This design was run with a modified .lib file in place of the original IHP SG13G2 PDK's. Gate delays, capacitances and power were changed (see the excerpt below), so these are not the results of the original IHP SG13G2. The PDK's .lef, .gds and wire RC files are unchanged.

[src/rtl/tank_decoder_seq_if.sv]
// Bus bundle for the tank decoder: minor-cycle strobe, dual-rail address,
// direction requests, error clear, and the registered select/status outputs.
interface tank_decoder_seq_if #(
  parameter int ADDR_BITS = 2
);
  localparam int TANKS = 2 ** ADDR_BITS;

  logic                 minor_strobe;
  logic [ADDR_BITS-1:0] f_pos;
  logic [ADDR_BITS-1:0] f_neg;
  logic                 t_in;
  logic                 t_out;
  logic                 err_clr;
  logic [TANKS-1:0]     t_sel_in;
  logic [TANKS-1:0]     t_sel_out;
  logic                 busy;
  logic                 rail_err;
  logic                 dir_err;

  modport master (
    output minor_strobe, f_pos, f_neg, t_in, t_out, err_clr,
    input  t_sel_in, t_sel_out, busy, rail_err, dir_err
  );

  modport slave (
    input  minor_strobe, f_pos, f_neg, t_in, t_out, err_clr,
    output t_sel_in, t_sel_out, busy, rail_err, dir_err
  );
endinterface

[src/rtl/tank_decoder_seq.sv]
// Dual-rail tank address decoder: latches a one-hot read or write select for
// HOLD_CYCLES minor cycles, with sticky rail and direction error flags.
module tank_decoder_seq #(
  parameter int ADDR_BITS   = 2,
  parameter int HOLD_CYCLES = 1
) (
  input  logic              clk,
  input  logic              rst,
  tank_decoder_seq_if.slave bus
);
  localparam int TANKS = 2 ** ADDR_BITS;

  typedef enum logic {
    IDLE,
    ACTIVE
  } state_t;

  state_t           state_q, state_d;
  logic [3:0]       cnt_q, cnt_d;
  logic [TANKS-1:0] sel_in_q, sel_in_d;
  logic [TANKS-1:0] sel_out_q, sel_out_d;
  logic             busy_q, busy_d;
  logic             rail_err_q, rail_err_d;
  logic             dir_err_q, dir_err_d;

  logic             req;
  logic             rail_ok;
  logic             dir_ok;
  logic             valid_req;
  logic             sample_open;
  logic [TANKS-1:0] addr_onehot;

  assign req       = bus.t_in | bus.t_out;
  assign rail_ok   = &(bus.f_pos ^ bus.f_neg);
  assign dir_ok    = ~(bus.t_in & bus.t_out);
  assign valid_req = req & rail_ok & dir_ok;

  // Requests are only looked at from IDLE or on the strobe that ends a hold.
  assign sample_open = bus.minor_strobe &
                       ((state_q == IDLE) | (cnt_q == 4'd1));

  always_comb begin
    addr_onehot            = '0;
    addr_onehot[bus.f_pos] = 1'b1;
  end

  always_comb begin
    state_d    = state_q;
    cnt_d      = cnt_q;
    sel_in_d   = sel_in_q;
    sel_out_d  = sel_out_q;
    busy_d     = busy_q;
    rail_err_d = rail_err_q & ~bus.err_clr;
    dir_err_d  = dir_err_q & ~bus.err_clr;

    if (sample_open) begin
      if (valid_req) begin
        state_d   = ACTIVE;
        cnt_d     = 4'(HOLD_CYCLES);
        sel_in_d  = bus.t_in  ? addr_onehot : '0;
        sel_out_d = bus.t_out ? addr_onehot : '0;
        busy_d    = 1'b1;
      end else begin
        state_d   = IDLE;
        cnt_d     = '0;
        sel_in_d  = '0;
        sel_out_d = '0;
        busy_d    = 1'b0;
        // Error sets are applied after the clear so a same-clock set wins.
        if (req && !rail_ok) begin
          rail_err_d = 1'b1;
        end
        if (bus.t_in && bus.t_out) begin
          dir_err_d = 1'b1;
        end
      end
    end else if (bus.minor_strobe && (state_q == ACTIVE)) begin
      cnt_d = cnt_q - 4'd1;
    end
  end

  always_ff @(posedge clk or posedge rst) begin
    if (rst) begin
      state_q    <= IDLE;
      cnt_q      <= '0;
      sel_in_q   <= '0;
      sel_out_q  <= '0;
      busy_q     <= 1'b0;
      rail_err_q <= 1'b0;
      dir_err_q  <= 1'b0;
    end else begin
      state_q    <= state_d;
      cnt_q      <= cnt_d;
      sel_in_q   <= sel_in_d;
      sel_out_q  <= sel_out_d;
      busy_q     <= busy_d;
      rail_err_q <= rail_err_d;
      dir_err_q  <= dir_err_d;
    end
  end

  assign bus.t_sel_in  = sel_in_q;
  assign bus.t_sel_out = sel_out_q;
  assign bus.busy      = busy_q;
  assign bus.rail_err  = rail_err_q;
  assign bus.dir_err   = dir_err_q;
endmodule

[src/flat_wrapper.sv]
// flat-port wrapper written by rule: the top's interface ports become plain ports
module tank_decoder_seq_flat 
#(
  parameter int ADDR_BITS   = 2,
  parameter int HOLD_CYCLES = 1
)
  (clk, rst, bus_minor_strobe, bus_f_pos, bus_f_neg, bus_t_in, bus_t_out, bus_err_clr, bus_t_sel_in, bus_t_sel_out, bus_busy, bus_rail_err, bus_dir_err);
  tank_decoder_seq_if #(.ADDR_BITS(ADDR_BITS)) bus_i ();
  input  logic clk;
  input  logic rst;
  input wire logic [$bits(bus_i.minor_strobe)-1:0] bus_minor_strobe;
  input wire logic [$bits(bus_i.f_pos)-1:0] bus_f_pos;
  input wire logic [$bits(bus_i.f_neg)-1:0] bus_f_neg;
  input wire logic [$bits(bus_i.t_in)-1:0] bus_t_in;
  input wire logic [$bits(bus_i.t_out)-1:0] bus_t_out;
  input wire logic [$bits(bus_i.err_clr)-1:0] bus_err_clr;
  output wire logic [$bits(bus_i.t_sel_in)-1:0] bus_t_sel_in;
  output wire logic [$bits(bus_i.t_sel_out)-1:0] bus_t_sel_out;
  output wire logic [$bits(bus_i.busy)-1:0] bus_busy;
  output wire logic [$bits(bus_i.rail_err)-1:0] bus_rail_err;
  output wire logic [$bits(bus_i.dir_err)-1:0] bus_dir_err;
  assign bus_i.minor_strobe = bus_minor_strobe;
  assign bus_i.f_pos = bus_f_pos;
  assign bus_i.f_neg = bus_f_neg;
  assign bus_i.t_in = bus_t_in;
  assign bus_i.t_out = bus_t_out;
  assign bus_i.err_clr = bus_err_clr;
  assign bus_t_sel_in = bus_i.t_sel_in;
  assign bus_t_sel_out = bus_i.t_sel_out;
  assign bus_busy = bus_i.busy;
  assign bus_rail_err = bus_i.rail_err;
  assign bus_dir_err = bus_i.dir_err;
  tank_decoder_seq #(.ADDR_BITS(ADDR_BITS), .HOLD_CYCLES(HOLD_CYCLES)) u_core (.clk(clk), .rst(rst), .bus(bus_i));
endmodule
[config.mk]
export PLATFORM = ihp-sg13g2
export DESIGN_NAME = tank_decoder_seq_flat
export DESIGN_NICKNAME = d
export VERILOG_FILES = /design/src/rtl/tank_decoder_seq_if.sv /design/src/rtl/tank_decoder_seq.sv /design/src/flat_wrapper.sv
export SDC_FILE = /design/constraint.sdc
export NUM_CORES = 1
export LEC_CHECK = 0
export CORE_AREA = 22 22 85 88
export DETAILED_ROUTE_END_ITERATION = 7
export DIE_AREA = 0 0 107 110
export DONT_BUFFER_PORTS = 1
export GPL_TIMING_DRIVEN = 0
export LIB_FILES = /design/modified/sg13g2_stdcell_typ_1p20V_25C.lib
export SLEW_MARGIN = 30
export SYNTH_ARGS = -nofsm -noshare
export SYNTH_HDL_FRONTEND = slang
export SYNTH_SLANG_ARGS = --single-unit
export TNS_END_PERCENT = 1
[constraint.sdc]
create_clock -name clk -period 1 [get_ports clk]
set_input_delay 0.05 -clock clk [delete_from_list [all_inputs] [get_ports clk]]
set_output_delay 0.05 -clock clk [all_outputs]
set_load 0.02 [all_outputs]
[ihp-sg13g2_excerpts/config.mk]
# Some lines of ihp-sg13g2/config.mk
# The design's config.mk overrides what is set with ?=.
export DONT_USE_CELLS += \
sg13g2_lgcp_1 \
sg13g2_sighold \
sg13g2_slgcp_1 \
sg13g2_dfrbp_2
export IO_PLACER_V ?= Metal2
export IO_PLACER_H ?= Metal3
export CORE_MARGIN ?= 17.5
export PLACE_DENSITY ?= 0.65
export MIN_ROUTING_LAYER    ?= Metal2
export MAX_ROUTING_LAYER    ?= Metal5
[ihp-sg13g2_excerpts/tech.lef]
# Some lines of ihp-sg13g2/lef/sg13g2_tech.lef
LAYER Metal2
  TYPE ROUTING ;
  DIRECTION VERTICAL ;
  PITCH 0.48 ;
  WIDTH 0.20 ;
END Metal2
LAYER Metal3
  TYPE ROUTING ;
  DIRECTION HORIZONTAL ;
  PITCH 0.42 ;
  WIDTH 0.20 ;
END Metal3
LAYER Metal4
  TYPE ROUTING ;
  DIRECTION VERTICAL ;
  PITCH 0.48 ;
  WIDTH 0.20 ;
END Metal4
LAYER Metal5
  TYPE ROUTING ;
  DIRECTION HORIZONTAL ;
  PITCH 0.42 ;
  WIDTH 0.20 ;
END Metal5
# Some lines of ihp-sg13g2/lef/sg13g2_stdcell.lef
SITE CoreSite
  CLASS CORE ;
  SIZE 0.48 BY 3.78 ;
END CoreSite
[ihp-sg13g2_excerpts/setRC.tcl]
# Some lines of ihp-sg13g2/setRC.tcl
# Resistance in kohm and capacitance in pF, per um of wire. Final timing uses extracted values instead.
set_layer_rc -layer Metal2 -resistance 2.53519E-03 -capacitance 1.69121E-04
set_layer_rc -layer Metal3 -resistance 1.54329E-03 -capacitance 1.82832E-04
set_layer_rc -layer Metal4 -resistance 6.31424E-04 -capacitance 1.66454E-04
set_layer_rc -layer Metal5 -resistance 6.84051E-04 -capacitance 8.57431E-05
set_wire_rc -signal -resistance 2.07259E-03 -capacitance 1.73072E-04
set_wire_rc -clock -resistance 2.48603E-03 -capacitance 1.44812E-04
[ihp-sg13g2_excerpts/modified/cells.lib]
/* modified .lib: these are not the original PDK's values */
/* Excerpt of the modified library that the flow read. It holds, for a selection of cell families,
   the type with the most instances after synthesis (run 1). It also covers part of the worst setup
   path after synthesis (run 1). Delay tables are given for some arcs of that path, cut to the rows
   and columns near its slews and loads. Of an arc's conditions, only those that set its delay on
   the path are kept. Further tables are examples, with their first few index points only.
   Everything else is left out. */
/* /design/modified/sg13g2_stdcell_typ_1p20V_25C.lib (modified) */
library (sg13g2_stdcell_typ_1p20V_25C) {
  delay_model : table_lookup;
  capacitive_load_unit (1,pf);
  leakage_power_unit : "1pW";
  time_unit : "1ns";
  voltage_unit : "1V";
  input_threshold_pct_fall : 50;
  input_threshold_pct_rise : 50;
  nom_voltage : 1.2;
  output_threshold_pct_fall : 50;
  output_threshold_pct_rise : 50;
  slew_lower_threshold_pct_fall : 20;
  slew_lower_threshold_pct_rise : 20;
  slew_upper_threshold_pct_fall : 80;
  slew_upper_threshold_pct_rise : 80;
  power_lut_template (POWER_7x7ds1) {
    variable_1 : input_transition_time;
    variable_2 : total_output_net_capacitance;
  }
  lu_table_template (TIMING_DELAY_7x7ds1) {
    variable_1 : input_net_transition;
    variable_2 : total_output_net_capacitance;
  }
  power_lut_template (passive_POWER_7x1ds1) {
    variable_1 : input_transition_time;
  }
  cell (sg13g2_a22oi_1) {
    area : 10.8486;
    cell_leakage_power : 94.4282;
    pin (Y) {
      direction : "output";
      function : "!((A1*A2)+(B1*B2))";
      max_capacitance : 0.3;
      timing () {
        related_pin : "A1";
        timing_sense : negative_unate;
        timing_type : combinational;
        cell_rise (TIMING_DELAY_7x7ds1) {
          index_1 ("0.0186, 0.0966");
          index_2 ("0.001, 0.0234");
          values ( \
            "0.045964, 0.157717", \
            "0.0697238, 0.186028" \
          );
        }
      }
    }
    pin (A1) {
      direction : "input";
      capacitance : 0.0026691;
      rise_capacitance : 0.00264929;
      fall_capacitance : 0.00268892;
    }
    pin (A2) {
      direction : "input";
      capacitance : 0.00266229;
      rise_capacitance : 0.00270647;
      fall_capacitance : 0.00261812;
    }
    pin (B1) {
      direction : "input";
      capacitance : 0.00261257;
      rise_capacitance : 0.00273054;
      fall_capacitance : 0.0024946;
    }
    pin (B2) {
      direction : "input";
      capacitance : 0.00259324;
      rise_capacitance : 0.00264776;
      fall_capacitance : 0.00253872;
    }
  }
  cell (sg13g2_and2_1) {
    area : 9.072;
    cell_leakage_power : 100.455;
    pin (X) {
      direction : "output";
      function : "(A*B)";
      max_capacitance : 0.3;
      timing () {
        related_pin : "A";
        timing_sense : positive_unate;
        timing_type : combinational;
        cell_rise (TIMING_DELAY_7x7ds1) {
          index_1 ("0.0186, 0.0966");
          index_2 ("0.001, 0.0234, 0.039");
          values ( \
            "0.0649715, 0.13238, 0.175209", \
            "0.0965175, 0.16488, 0.207635" \
          );
        }
      }
    }
    pin (A) {
      direction : "input";
      capacitance : 0.00203405;
      rise_capacitance : 0.0020355;
      fall_capacitance : 0.00203259;
    }
    pin (B) {
      direction : "input";
      capacitance : 0.0020289;
      rise_capacitance : 0.0020716;
      fall_capacitance : 0.00198619;
    }
  }
  cell (sg13g2_buf_8) {
    area : 23.5872;
    cell_leakage_power : 471.029;
    pin (X) {
      direction : "output";
      function : "A";
      max_capacitance : 2.4;
      timing () {
        related_pin : "A";
        timing_sense : positive_unate;
        timing_type : combinational;
        cell_fall (TIMING_DELAY_7x7ds1) {
          index_1 ("0.0186, 0.0966");
          index_2 ("0.001, 0.1872");
          values ( \
            "0.0579975, 0.118297", \
            "0.0921822, 0.153595" \
          );
        }
      }
    }
    pin (A) {
      direction : "input";
      capacitance : 0.00907973;
      rise_capacitance : 0.00923138;
      fall_capacitance : 0.00892808;
    }
  }
  cell (sg13g2_dfrbpq_1) {
    area : 48.9888;
    cell_leakage_power : 239.943;
    pin (Q) {
      direction : "output";
      function : "IQ";
      max_capacitance : 0.3;
      timing () {
        related_pin : "CLK";
        timing_sense : non_unate;
        timing_type : rising_edge;
        cell_fall (TIMING_DELAY_7x7ds1) {
          index_1 ("0.0186, 0.0966, 0.174");
          index_2 ("0.001, 0.0234, 0.039");
          values ( \
            "0.189771, 0.257215, 0.299789", \
            "0.23603, 0.303629, 0.346372", \
            "0.267128, 0.334692, 0.377387" \
          );
        }
      }
    }
    pin (CLK) {
      direction : "input";
      capacitance : 0.00224344;
      rise_capacitance : 0.00240517;
      fall_capacitance : 0.00205475;
      internal_power () {
        rise_power (passive_POWER_7x1ds1) {
          index_1 ("0.0186, 0.0966");
          values ( \
            "0.00596527, 0.00575667" \
          );
        }
      }
    }
    pin (D) {
      direction : "input";
      capacitance : 0.00114989;
      rise_capacitance : 0.00114172;
      fall_capacitance : 0.00115807;
    }
    pin (RESET_B) {
      direction : "input";
      capacitance : 0.00412019;
      rise_capacitance : 0.00412824;
      fall_capacitance : 0.00411349;
    }
    ff (IQ,IQN) {
      clear : "RESET_B'";
      clocked_on : "CLK";
      next_state : "D";
    }
  }
  cell (sg13g2_inv_1) {
    area : 5.4432;
    cell_leakage_power : 34.6518;
    pin (Y) {
      direction : "output";
      function : "!(A)";
      max_capacitance : 0.3;
      timing () {
        related_pin : "A";
        timing_sense : negative_unate;
        timing_type : combinational;
        cell_rise (TIMING_DELAY_7x7ds1) {
          index_1 ("0.0186, 0.0966");
          index_2 ("0.001, 0.0234");
          values ( \
            "0.0261172, 0.107819", \
            "0.0505884, 0.161771" \
          );
        }
      }
    }
    pin (A) {
      direction : "input";
      capacitance : 0.00263805;
      rise_capacitance : 0.00268566;
      fall_capacitance : 0.00259045;
    }
  }
  cell (sg13g2_mux2_1) {
    area : 18.144;
    cell_leakage_power : 162.584;
    pin (X) {
      direction : "output";
      function : "(!S*A0)+(S*A1)";
      max_capacitance : 0.3;
      timing () {
        related_pin : "S";
        timing_sense : negative_unate;
        timing_type : combinational;
        when : "(A0 * !A1)";
        cell_rise (TIMING_DELAY_7x7ds1) {
          index_1 ("0.0186, 0.0966, 0.174");
          index_2 ("0.001, 0.0234");
          values ( \
            "0.115562, 0.184804", \
            "0.148863, 0.218209", \
            "0.169573, 0.238893" \
          );
        }
      }
      internal_power () {
        related_pin : "S";
        rise_power (POWER_7x7ds1) {
          index_1 ("0.0186, 0.0966, 0.174");
          index_2 ("0.001, 0.0234, 0.039");
          values ( \
            "0.00816909, 0.00851163, 0.00853638", \
            "0.00808689, 0.00841206, 0.00846462", \
            "0.00805881, 0.00832026, 0.0083757" \
          );
        }
      }
    }
    pin (A0) {
      direction : "input";
      capacitance : 0.00297519;
      rise_capacitance : 0.00302062;
      fall_capacitance : 0.00292975;
    }
    pin (A1) {
      direction : "input";
      capacitance : 0.00308653;
      rise_capacitance : 0.00313178;
      fall_capacitance : 0.00304128;
    }
    pin (S) {
      direction : "input";
      capacitance : 0.00540383;
      rise_capacitance : 0.00545335;
      fall_capacitance : 0.00535431;
    }
  }
  cell (sg13g2_nand2_2) {
    area : 10.8864;
    pin (Y) {
      direction : "output";
      function : "!(A*B)";
      max_capacitance : 0.6;
      timing () {
        related_pin : "B";
        timing_sense : negative_unate;
        timing_type : combinational;
        cell_fall (TIMING_DELAY_7x7ds1) {
          index_1 ("0.0966, 0.174");
          index_2 ("0.001, 0.0468");
          values ( \
            "0.0539142, 0.159944", \
            "0.0664827, 0.189601" \
          );
        }
      }
    }
    pin (A) {
      direction : "input";
      capacitance : 0.00609487;
      rise_capacitance : 0.0061958;
      fall_capacitance : 0.00599394;
    }
    pin (B) {
      direction : "input";
      capacitance : 0.00622731;
      rise_capacitance : 0.00648802;
      fall_capacitance : 0.00596661;
    }
  }
  cell (sg13g2_nand2b_1) {
    area : 9.072;
    cell_leakage_power : 92.605;
    pin (Y) {
      direction : "output";
      function : "!(!A_N*B)";
      max_capacitance : 0.3;
    }
    pin (A_N) {
      direction : "input";
      capacitance : 0.00244398;
      rise_capacitance : 0.00247659;
      fall_capacitance : 0.00241136;
    }
    pin (B) {
      direction : "input";
      capacitance : 0.00329765;
      rise_capacitance : 0.00342664;
      fall_capacitance : 0.00316867;
    }
  }
  cell (sg13g2_nor2_1) {
    area : 7.2576;
    cell_leakage_power : 55.5587;
    pin (Y) {
      direction : "output";
      function : "!(A+B)";
      max_capacitance : 0.3;
      timing () {
        related_pin : "A";
        timing_sense : negative_unate;
        timing_type : combinational;
        cell_rise (TIMING_DELAY_7x7ds1) {
          index_1 ("0.0186, 0.0966, 0.174");
          index_2 ("0.001, 0.0234, 0.039");
          values ( \
            "0.0411089, 0.169459, 0.257442", \
            "0.0642984, 0.199959, 0.288239", \
            "0.0768986, 0.226572, 0.315977" \
          );
        }
      }
    }
    pin (A) {
      direction : "input";
      capacitance : 0.0031319;
      rise_capacitance : 0.00310255;
      fall_capacitance : 0.00316126;
    }
    pin (B) {
      direction : "input";
      capacitance : 0.00300663;
      rise_capacitance : 0.00308255;
      fall_capacitance : 0.0029307;
    }
  }
  cell (sg13g2_o21ai_1) {
    area : 9.072;
    cell_leakage_power : 67.1192;
    pin (Y) {
      direction : "output";
      function : "!((A1+A2)*B1)";
      max_capacitance : 0.3;
      timing () {
        related_pin : "A1";
        timing_sense : negative_unate;
        timing_type : combinational;
        cell_rise (TIMING_DELAY_7x7ds1) {
          index_1 ("0.0186, 0.0966");
          index_2 ("0.001, 0.0234");
          values ( \
            "0.0574837, 0.192319", \
            "0.0819995, 0.220188" \
          );
        }
      }
      internal_power () {
        related_pin : "B1";
        rise_power (POWER_7x7ds1) {
          index_1 ("0.0186, 0.0966");
          index_2 ("0.001, 0.0234, 0.039");
          values ( \
            "0.00160531, 0.00209212, 0.00208489", \
            "0.00145993, 0.00186839, 0.00190533" \
          );
        }
      }
    }
    pin (A1) {
      direction : "input";
      capacitance : 0.00354013;
      rise_capacitance : 0.00363739;
      fall_capacitance : 0.00344287;
    }
    pin (A2) {
      direction : "input";
      capacitance : 0.00350763;
      rise_capacitance : 0.00370392;
      fall_capacitance : 0.00331134;
    }
    pin (B1) {
      direction : "input";
      capacitance : 0.00337011;
      rise_capacitance : 0.0034646;
      fall_capacitance : 0.00327562;
    }
  }
  cell (sg13g2_or2_1) {
    area : 9.072;
    cell_leakage_power : 55.1496;
    pin (X) {
      direction : "output";
      function : "(A+B)";
      max_capacitance : 0.3;
      timing () {
        related_pin : "A";
        timing_sense : positive_unate;
        timing_type : combinational;
        cell_fall (TIMING_DELAY_7x7ds1) {
          index_1 ("0.0186, 0.0966");
          index_2 ("0.001, 0.0234");
          values ( \
            "0.136311, 0.231343", \
            "0.179469, 0.27571" \
          );
        }
      }
    }
    pin (A) {
      direction : "input";
      capacitance : 0.00202437;
      rise_capacitance : 0.00201663;
      fall_capacitance : 0.00203212;
    }
    pin (B) {
      direction : "input";
      capacitance : 0.00188364;
      rise_capacitance : 0.00192615;
      fall_capacitance : 0.00184112;
    }
  }
  cell (sg13g2_xor2_1) {
    area : 14.5152;
    cell_leakage_power : 164.487;
    pin (X) {
      direction : "output";
      function : "(A^B)";
      max_capacitance : 0.3;
      timing () {
        related_pin : "A";
        timing_sense : non_unate;
        timing_type : combinational;
        cell_rise (TIMING_DELAY_7x7ds1) {
          index_1 ("0.0186, 0.0966, 0.174");
          index_2 ("0.001, 0.0234, 0.039");
          values ( \
            "0.0698842, 0.226894, 0.334429", \
            "0.103934, 0.266283, 0.374168", \
            "0.124771, 0.29944, 0.408228" \
          );
        }
      }
    }
    pin (A) {
      direction : "input";
      capacitance : 0.00482603;
      rise_capacitance : 0.00488347;
      fall_capacitance : 0.00476858;
    }
    pin (B) {
      direction : "input";
      capacitance : 0.00431391;
      rise_capacitance : 0.00438209;
      fall_capacitance : 0.00424574;
    }
  }
}
The following results are with the modified .lib, not the original.
Use of the excerpt's cells after synthesis (run 1)
Cells by type: dfrbpq_1 (number 15, area of all instances 734.8 um^2); mux2_1 (number 9, area of all instances 163.3 um^2); o21ai_1 (number 9, area of all instances 81.6 um^2); nand2b_1 (number 7, area of all instances 63.5 um^2); nor2_1 (number 6, area of all instances 43.5 um^2); inv_1 (number 4, area of all instances 21.8 um^2); buf_8 (number 1, area of all instances 23.6 um^2); xor2_1 (number 1, area of all instances 14.5 um^2); nand2_2 (number 1, area of all instances 10.9 um^2); a22oi_1 (number 1, area of all instances 10.8 um^2); and2_1 (number 1, area of all instances 9.1 um^2); or2_1 (number 1, area of all instances 9.1 um^2); other types (6) (number 19, area of all instances 192.3 um^2); all cells (number 75, area of all instances 1378.9 um^2).

Cell delays on the worst setup path before layout (run 1)
OpenSTA, ideal clock, no wires.

Path type: register to register. Launch clock arrival: 0.0000 ns.

Arcs: dfrbpq_1 (pins CLK->Q, transitions rise->fall, input transition 0.0000 ns, fanout 4, load 0.0137 pF, cell delay 0.2169 ns, output arrival 0.2169 ns); or2_1 (pins A->X, transitions fall->fall, input transition 0.0626 ns, fanout 1, load 0.0034 pF, cell delay 0.1711 ns, output arrival 0.3880 ns); o21ai_1 (pins A1->Y, transitions fall->rise, input transition 0.0442 ns, fanout 2, load 0.0099 pF, cell delay 0.1195 ns, output arrival 0.5075 ns); nand2_2 (pins B->Y, transitions rise->fall, input transition 0.1156 ns, fanout 2, load 0.0143 pF, cell delay 0.0890 ns, output arrival 0.5964 ns); buf_8 (pins A->X, transitions fall->fall, input transition 0.0595 ns, fanout 10, load 0.0497 pF, cell delay 0.0918 ns, output arrival 0.6883 ns); mux2_1 (pins S->X, transitions fall->rise, input transition 0.0324 ns, fanout 1, load 0.0011 pF, cell delay 0.1219 ns, output arrival 0.8102 ns).

Arrival time: 0.8102 ns. Required time: 0.8528 ns. Slack: 0.0426 ns.

The following results are with the modified .lib, not the original.
==> run_results.csv, run 1 <==
group,metric,value,unit
clocking,htreeDepth,2,
sta,fmax,0.980,GHz
power_and_ir_drop,vdd_drop_max,1.94,mV
critical_path,criticalPathCategory,"reg -> reg",
power_and_ir_drop,power_frac_seq,59.2,%
sta,worst_slack,-0.0207,ns
critical_path,crit_end,"u_core.bus.t_sel_out[0]$_DFFE_PP0P_",
routing,drc,0,
routing,wl_metal4,40,µm
power_and_ir_drop,power_frac_comb,16.5,%
layout,drive_gt1_share,13.0,%
routing,ant_nets,0,
sta,rsz0062_at_grt,"true",
routing,wl_per_cell,27.2,µm
routing,drtIter0Drc,20,
critical_path,rr_endpoint,"u_core.bus.t_sel_out[0]$_DFFE_PP0P_",
clocking,cts_root_buffer,"buf_2",
clocking,numCtsBuffers,5,
sta,final_max_slew_viol_count,0,
synthesis,syn_inst,75,
layout,antennaDiodeCount,0,
critical_path,worstPathMaxFanout,8,
synthesis,avgSynthCellArea,18.4,µm²
sta,worst-slew-pin-transition,0.215,ns
placement,portBuffers,0,
floorplan,core_region_area,4040,µm²
power_and_ir_drop,p_leak,0.0983,µW
run,maxCapViolCount,0,
critical_path,rr_worst_depth,6,
sta,min_period,1.02,ns
floorplan,die-area,11800,µm²
power_and_ir_drop,power,830,µW
routing,wirelength,2.50,mm
routing,viasPerCell,6.21,
global_route,grtUsageTotal,3.11,%
power_and_ir_drop,power.internal,618,µW
power_and_ir_drop,switching_share,25.6,%
critical_path,cp.arrival,1.03,ns
placement,place_area,1400,µm²
synthesis,synth_area_leaders,"dfrbpq_1 53%, mux2_1 12%, o21ai_1 5.9%, nand2b_1 4.6%, nor3_1 3.3%",
synthesis,yosysWarnings,1,
global_route,antenna_found_initial,0,
power_and_ir_drop,p_sw,212,µW
layout,area_growth,13.3,%
critical_path,end_kind,"flop",
clocking,path_clk_slew,0.04,ns
global_route,grt_pass1_vias,581,
critical_path,r2r-start,"u_core.cnt_q[1]$_DFFE_PP0P_",
floorplan,io-pin-count,21,
synthesis,ys_seq_area_share,53.3,%
synthesis,synth_top_area_share,53.3,%
routing,wl_metal3,1.08,mm
clocking,cts_sinks,15,
placement,gp_congestion,0.478,
synthesis,netlist-cell-type-count,18,
sta,fin_skew,0.00329,ns
global_route,grt_pass1_wl,3.77,mm
synthesis,ys_seq_elements,15,
clocking,clk-insertion-delay-late,0.16,ns
floorplan,taps,0,
synthesis,syn_nets,85,
sta,drv_fanout,0,
run_status,status,"finished with violations",
layout,num-nets-final,103,
power_and_ir_drop,powerDensity,531,nW/µm²
layout,layout_common_cells,"13 x dfrbpq_1, 10 x buf_1, 9 x o21ai_1, 9 x mux2_1, 7 x nand2b_1",
global_route,grt_overflow_total,0,
placement,hpwl,1.87,mm
critical_path,start_kind,"flop",
routing,wl_metal2,1.38,mm
sta,hold_viol,0,
critical_path,startpoint,"u_core.cnt_q[1]$_DFFE_PP0P_",
clocking,cts_tree,"done",
synthesis,synth_area,1380,µm²
routing,vias,571,
clocking,clockBufferDepth,2,
layout,final_common_cell,"dfrbpq_1",
floorplan,start_util,34.1,%
run_status,violations,"setup timing",
critical_path,worstPathRequired,1.01,ns
sta,setup_violations,7,
layout,stdcell_area,1560,µm²
power_and_ir_drop,p_clk_share,24.2,%
synthesis,yosysTopAreaCell,"dfrbpq_1",
hold_path,hold_path.class,"in -> reg",
global_route,grt_start_max_net_pins,9,
routing,drtPass1Iterations,4,
sta,maxSlewHeadroom,91.4,%
floorplan,die_h,110,µm
floorplan,die_x,107,µm
floorplan,rows,17,
sta,fin_crit_sh,102,%
critical_path,reg2reg_slack,-0.02,ns
critical path, cell delays in order, from the launching register on:
cell and delay, ns:
dfrbpq_2 0.23, or2_1 0.16, o21ai_1 0.12, nand2_2 0.08, buf_8 0.09, buf_16 0.07, mux2_1 0.13
timing repair:
| item | in CTS | in global routing |
|---|---|---|
| endpoints found under the setup margin | 9 | 10 |
| endpoints found under the hold margin | 1 | 0 |
| pin swaps | 4 | 1 |
| hold buffers | 1 | 0 |
| cloned | 0 | 0 |
| gates resized for setup | 6 | 0 |
| setup buffers | 8 | 0 |
metal layers:
layer	share of wire, %	GRT usage [%]	vias to the layer above
Metal1	-	-	301
Metal2	55	7.60	260
Metal3	43	5.10	10
Metal4	1.6	0	0
Metal5	0	0	-
synth_stat cells:
cell	count
nand2_2	1
mux2_2	2
nand2_1	6
nor2_1	6
nand4_1	1
or2_1	1
a22oi_1	1
dfrbpq_1	15
mux2_1	9
and2_1	1
nor3_1	5
nand2b_1	7
xor2_1	1
inv_1	4
nand3b_1	2
o21ai_1	9
buf_8	1
nor2b_1	3
worst min-delay path by stage:
stage / startpoint / end / slack (ns) / depth (start not counted)
2_1_floorplan: bus_err_clr / u_core.bus.dir_err$_DFF_PP0_ / 0.13 / 1
3_3_place_gp: bus_err_clr / u_core.bus.dir_err$_DFF_PP0_ / 0.14 / 1
3_5_place_dp: bus_err_clr / u_core.bus.dir_err$_DFF_PP0_ / 0.14 / 1
4_1_cts: bus_t_in / u_core.bus.dir_err$_DFF_PP0_ / 0.007 / 2
5_1_grt: bus_t_in / u_core.bus.dir_err$_DFF_PP0_ / 0.01 / 2
6_report: bus_t_in / u_core.bus.dir_err$_DFF_PP0_ / 0.006 / 2
area by class of cell:
class	count	area, µm²
Multi-Input combinational cell	55	599
Sequential cell	15	738
Clock buffer	6	52.6
Fill cell	255	2480
Buffer	1	23.6
Inverter	4	21.8
Timing Repair Buffer	11	127
power by group through the flow:
stage	registers, µW	logic [µW]	clock network [µW]
6_report	492	137	201
2_1_floorplan	492	93.3	0
4_1_cts	493	136	205
3_5_place_dp	500	110	0
3_3_place_gp	500	103	0
5_1_grt	495	151	221
through the flow:
stage                     setup slack, ns  std cells  hold WS (ns)  setup TNS, ns  utilization, %
after global placement            -0.0320         75         0.136         -0.229            34.1
final                             -0.0207         92       0.00576         -0.111            38.7
after CTS                         -0.0190         92       0.00710        -0.0991            38.7
after floorplan                    0.0426         75         0.132              0               -
after detailed placement           -0.231         78         0.139          -1.76            34.7
after global routing              -0.0950         92        0.0125         -0.767            38.7
logic make-up (layout without fill, tap and decap cells):
| kind of cell | Yosys count | count (layout) | synth area share (%) |
|---|---|---|---|
| DFF | 15 | 15 | 53.3 |
| and+or+nand+nor | 33 | 33 | 20.9 |
| buffers and inverters | 5 | 22 | 3.29 |
| xor gates and xnor gates | 1 | 1 | 1.05 |
| AOI/OAI and AO/OA | 10 | 10 | 6.71 |
| muxes | 11 | 11 | 14.7 |
registers in the layout, summed over array words and instances (netlist names):
signal and cells:
u_core.bus.t_sel_in 4, u_core.bus.t_sel_out 4, u_core.cnt_q 4, u_core.bus.busy 1, u_core.bus.dir_err 1, u_core.bus.rail_err 1
Note: power is estimated with default switching activity, not from simulation.
==> run 2: changes to the inputs <==
--- a/config.mk
+++ b/config.mk
@@ -5,6 +5,7 @@
 export SDC_FILE = /design/constraint.sdc
 export NUM_CORES = 1
 export LEC_CHECK = 0
+export ABC_AREA = 1
 export CORE_AREA = 22 22 85 88
 export DETAILED_ROUTE_END_ITERATION = 7
 export DIE_AREA = 0 0 107 110
The following results are with the modified .lib, not the original.
==> run_results.csv, run 2 <==
group,metric,value,unit
sta,hold_viol,0,
critical_path,start_kind,"flop",
clocking,clockBufferDepth,2,
global_route,grt-busiest-layer,"Metal2",
clocking,cts_tree,"done",
sta,fmax,1.02,GHz
synthesis,synth_area,1280,µm²
synthesis,yosysWarnings,1,
synthesis,synthSimpleGateAreaFrac,23.5,%
global_route,metal3_usage,4.43,%
routing,drtPass1Iterations,2,
global_route,grt_overflow_total,0,
synthesis,ys_seq_elements,15,
sta,worst-slew-pin-transition,0.308,ns
hold_path,min-delay-start,"bus_t_out",
floorplan,io-pin-count,21,
synthesis,avgSynthCellArea,16.7,µm²
critical_path,worstPathMaxFanout,7,
synthesis,ys_seq_area_share,57.3,%
global_route,grt_use_metal2,9.72,%
floorplan,die_x,107,µm
synthesis,synth_xor_area_share,3.39,%
synthesis,netlist-cell-type-count,18,
routing,viasPerCell,6.07,
layout,area_growth,18.0,%
synthesis,yosysTopAreaCell,"dfrbpq_1",
placement,gp_congestion,0.483,
global_route,antenna_found_initial,0,
routing,vias,571,
sta,fin_skew,0.00262,ns
sta,maxSlewHeadroom,87.7,%
synthesis,syn_nets,87,
clocking,cts_root_buffer,"buf_2",
layout,antennaDiodeCount,0,
power_and_ir_drop,vdd_drop_max,4.13,mV
routing,wl_per_cell,27.4,µm
global_route,metal4_usage,0,%
routing,drc,0,
layout,final_common_cell,"nand2_1",
power_and_ir_drop,power,888,µW
sta,drv_fanout,0,
synthesis,muxShareOfSynthArea,0,%
routing,ant_nets,0,
synthesis,syn_inst,77,
synthesis,synth_comb_area_leader,"simple AND/OR/NAND/NOR gates",
floorplan,taps,0,
sta,final_max_slew_viol_count,0,
synthesis,yosysMostFrequentCell,"nand2_1",
global_route,grt_start_max_net_pins,9,
sta,setup_violations,0,
floorplan,start_util,31.7,%
sta,worst_slack,0.0180,ns
critical_path,worstPathRequired,1.00,ns
layout,layout_common_cells,"16 x nand2_1, 11 x o21ai_1, 11 x dfrbpq_1",
floorplan,die_h,110,µm
critical_path,cp.arrival,0.98,ns
layout,stdcell_area,1510,µm²
layout,drive_gt1_share,19.1,%
critical_path,startpoint,"u_core.cnt_q[1]$_DFFE_PP0P_",
synthesis,synth_common_cells,"16 x nand2_1, 15 x dfrbpq_1, 11 x o21ai_1",
run,maxCapViolCount,0,
critical_path,criticalPathCategory,"reg -> reg",
sta,min_period,0.982,ns
placement,hpwl,1.99,mm
clocking,clk-insertion-delay-late,0.17,ns
sta,rsz0062_at_grt,"true",
synthesis,synth_flop_cell,"dfrbpq_1",
floorplan,die-area,11800,µm²
layout,num-nets-final,105,
synthesis,synth_top_area_share,57.3,%
critical_path,r2r-start,"u_core.cnt_q[1]$_DFFE_PP0P_",
sta,setup_tns,0,ns
global_route,grt_pass1_wl,3.95,mm
critical_path,end_kind,"flop",
power_and_ir_drop,powerDensity,587,nW/µm²
routing,drtIter0Drc,52,
placement,pre_cts_ws,-0.201,ns
run_status,status,"complete, no violations",
global_route,grt_pass1_vias,560,
placement,portBuffers,0,
sta,fin_crit_sh,98.2,%
synthesis,synth_area_leaders,"dfrbpq_1 57%, nand2_1 9.1%, o21ai_1 7.8%, nand3_1 3.5%, xor2_1 3.4%",
clocking,path_clk_slew,0.04,ns
clocking,cts_sinks,15,
routing,wirelength,2.58,mm
floorplan,rows,17,
clocking,htreeDepth,2,
hold_path,hold_path.class,"in -> reg",
layout,fin_util,37.4,%
clocking,numCtsBuffers,5,
power_and_ir_drop,p_leak,0.0989,µW
synthesis,synth_compound_area_share,10.3,%
layout,fillers,274,
floorplan,core_region_area,4040,µm²
placement,place_area,1310,µm²
global_route,grtUsageTotal,3.39,%
==> run 2: cell count changes after synthesis, moves of 2 or more <==
cell	delta
a21oi_1	+2
inv_1	+3
mux2_1	-9
mux2_2	-2
nand2_1	+10
nand2b_1	-3
nand3_1	+5
nor2_1	-4
nor2_2	+2
nor2b_1	-3
nor3_1	-4
o21ai_1	+2
xor2_1	+2
==> run 2: routing by layer <==
metal	vias to the layer above	wire length, µm
Metal5	-	0
Metal4	0	0
Metal3	0	1020
Metal2	273	1560
Metal1	298	-
==> run 2: final cells by class <==
type	count	area, µm²	share of cell area [%]
Clock buffer	6	52.6	3.48
Inverter	9	56.2	3.72
Multi-Input combinational cell	52	477	31.5
Sequential cell	15	742	49.0
Timing Repair Buffer	12	185	12.2
==> run 2: path summary, 6_finish.rpt <==
kind	end	slack, ns	depth (start not counted)
max	u_core.bus.t_sel_in[2]$_DFFE_PP0P_	0.02	7
min	u_core.bus.dir_err$_DFF_PP0_	0.007	2
max reg2reg	u_core.bus.t_sel_in[2]$_DFFE_PP0P_	0.02	7
min reg2reg	u_core.cnt_q[2]$_DFFE_PP0P_	0.36	2
max in group asynchronous	u_core.bus.busy$_DFFE_PP0P_	0.70	2
min in group asynchronous	u_core.bus.t_sel_in[1]$_DFFE_PP0P_	0.24	2
==> run 2: report_power, final <==
| part | internal, µW | switching [µW] | total (µW) |
|---|---|---|---|
| clock network | 82.0 | 118 | 200 |
| registers | 484 | 40.2 | 524 |
| logic | 73.3 | 91.4 | 165 |
==> run 2: worst max-delay path, stage by stage (launching register included) <==
cell and delay (ns):
dfrbpq_2 0.23, nor2_2 0.08, nand2_2 0.07, a21oi_2 0.09, buf_8 0.10, buf_1 0.06, nand3_1 0.09, o21ai_1 0.10
==> run 2: logic make-up after synthesis <==
family                 count (synthesis)
flip-flops                            15
buffers and inverters                 10
AO/OA/AOI/OAI                         14
AND/OR/NAND/NOR                       35
XOR/XNOR                               3
==> run 2: repair_timing <==
item / in CTS / in global routing
setup buffers: 4 / 1
hold buffers: 0 / 3
endpoints found under the setup margin: 10 / 10
gates resized for setup: 8 / 5
pin swaps: 1 / 1
endpoints found under the hold margin: 0 / 3
==> run 2: per-stage QoR <==
step	instances	hold slack (ns)
3_3_place_gp	77	0.177
4_1_cts	91	0.00354
5_1_grt	94	0.00113
3_5_place_dp	81	0.179
2_1_floorplan	77	0.170
6_report	94	0.00668
==> run 3: changes to the inputs <==
--- a/config.mk
+++ b/config.mk
@@ -6,9 +6,10 @@
 export NUM_CORES = 1
 export LEC_CHECK = 0
 export ABC_AREA = 1
-export CORE_AREA = 22 22 85 88
+export CORE_AREA = 18 18 81 84
+export CTS_BUF_LIST = sg13g2_buf_8 sg13g2_buf_16
 export DETAILED_ROUTE_END_ITERATION = 7
-export DIE_AREA = 0 0 107 110
+export DIE_AREA = 0 0 99 102
 export DONT_BUFFER_PORTS = 1
 export GPL_TIMING_DRIVEN = 0
 export LIB_FILES = /design/modified/sg13g2_stdcell_typ_1p20V_25C.lib
==> constraint.sdc (replaced) <==
create_clock -name clk -period 0.8 [get_ports clk]
set_input_delay 0.04 -clock clk [delete_from_list [all_inputs] [get_ports clk]]
set_output_delay 0.04 -clock clk [all_outputs]
set_load 0.02 [all_outputs]
The following results are with the modified .lib, not the original.
==> run_results.csv, run 3 (synthesis results as in run 2) <==
group,metric,value,unit
routing,viasPerCell,5.87,
routing,wl_per_cell,25.0,µm
routing,ant_nets,0,
global_route,metal4_usage,0,%
layout,layout_common_cells,"14 x nand2_1, 12 x dfrbpq_1, 11 x o21ai_1",
sta,drv_fanout,0,
routing,wirelength,2.32,mm
sta,hold_viol,0,
floorplan,taps,0,
critical_path,start_kind,"flop",
placement,gp_congestion,0.537,
routing,drtPass1Iterations,4,
clocking,path_clk_slew,0.02,ns
layout,final_common_cell,"nand2_1",
floorplan,die-area,10100,µm²
sta,fin_skew,0.00148,ns
sta,worst_slack,-0.157,ns
global_route,grt_pass1_wl,3.66,mm
placement,portBuffers,0,
sta,min_period,0.957,ns
critical_path,path_buf_inv,4,
clocking,htreeDepth,2,
layout,stdcell_count,93,
sta,final_max_slew_viol_count,0,
global_route,grt_start_max_net_pins,9,
placement,pre_cts_ws,-0.372,ns
global_route,grt_use_metal2,8.74,%
power_and_ir_drop,p_leak,0.0977,µW
floorplan,io-pin-count,21,
clocking,hold_buffers,0,
critical_path,cp_slowest_cell,"dfrbpq_2",
global_route,grt_pass1_vias,558,
layout,area_growth,21.9,%
clocking,clk-insertion-delay-late,0.12,ns
floorplan,die_x,99,µm
critical_path,worstPathRequired,0.77,ns
floorplan,start_util,32.0,%
placement,hpwl,1.77,mm
critical_path,criticalPathCategory,"reg -> reg",
critical_path,path_cells,"nor2_2, nand2_2, a21oi_2, buf_8, inv_2, buf_4, buf_16, o21ai_1",
layout,antennaDiodeCount,0,
sta,fin_crit_sh,120,%
hold_path,hold_path.class,"in -> reg",
sta,rsz0062_at_grt,"true",
clocking,cts_root_buffer,"buf_8",
power_and_ir_drop,powerDensity,896,nW/µm²
global_route,grt-busiest-layer,"Metal2",
floorplan,die_h,102,µm
global_route,metal3_usage,5.61,%
clocking,cts_tree,"done",
critical_path,cp.arrival,0.93,ns
layout,fin_util,39.0,%
routing,drc,0,
sta,maxSlewHeadroom,88.7,%
clocking,clockBufferDepth,2,
clocking,numCtsBuffers,5,
layout,num-nets-final,104,
power_and_ir_drop,vdd_drop_max,5.16,mV
layout,drive_gt1_share,22.6,%
sta,setup_tns,-1.64,ns
critical_path,worstPathMaxFanout,8,
critical_path,end_kind,"flop",
critical_path,cp_slowest_stage_delay,0.23,ns
global_route,grtUsageTotal,3.51,%
sta,worst-slew-pin-transition,0.284,ns
run_status,status,"finished with violations",
power_and_ir_drop,power,1400,µW
sta,setup_violations,14,
routing,vias,546,
global_route,grt_overflow_total,0,
clocking,cts_sinks,15,
placement,dp_cells,81,
floorplan,rows,17,
run,maxCapViolCount,0,
run_status,violations,"setup timing",
routing,drtIter0Drc,80,
critical_path,cp_top_family,"buffers and inverters",
global_route,antenna_found_initial,0,
floorplan,core_region_area,4010,µm²
sta,fmax,1.05,GHz
==> run 3: through the flow <==
step,hold WS (ns),area [µm²]
after floorplan,0.160,1280
final,0.0392,1560
after global routing,0.0437,1560
after global placement,0.166,1280
after detailed placement,0.172,1310
after CTS,0.0376,1520
==> run 3: worst paths after layout <==
kind | startpoint | end | slack [ns] | depth (start not counted)
max in group asynchronous | rst | u_core.bus.t_sel_in[1]$_DFFE_PP0P_ | 0.29 | 3
max reg2reg | u_core.cnt_q[1]$_DFFE_PP0P_ | u_core.bus.rail_err$_DFF_PP0_ | -0.16 | 8
min reg2reg | u_core.cnt_q[1]$_DFFE_PP0P_ | u_core.cnt_q[1]$_DFFE_PP0P_ | 0.36 | 2
max | u_core.cnt_q[1]$_DFFE_PP0P_ | u_core.bus.rail_err$_DFF_PP0_ | -0.16 | 8
min | bus_t_in | u_core.bus.dir_err$_DFF_PP0_ | 0.04 | 2
min in group asynchronous | rst | u_core.bus.dir_err$_DFF_PP0_ | 0.27 | 2
==> run 3: power by group <==
part,switching (µW),internal [µW]
sequential,51.0,606
clock,193,346
combinational,113,91.7
==> run 3: area by class of cell <==
type | instances | area, µm²
fill | 260 | 2450
sequential | 15 | 740
multi-input combinational | 52 | 484
timing repair buffer | 10 | 145
clock buffer | 5 | 118
inverter | 9 | 56.2
buffer | 1 | 14.5
clock inverter | 1 | 5.44
==> run 3: timing repair <==
item / 4_1_cts / 5_1_grt
pin swaps: 1 / 1
setup buffers: 4 / 2
gates resized for setup: 8 / 5
endpoints found under the hold margin: 0 / 0
setup endpoints to repair: 14 / 14
==> run 3: per-layer routing <==
metal   vias up  routed length [µm]
Metal1      300                   -
Metal2      241                1270
Metal3        5                1030
Metal4        0                  21
Metal5        -                   0
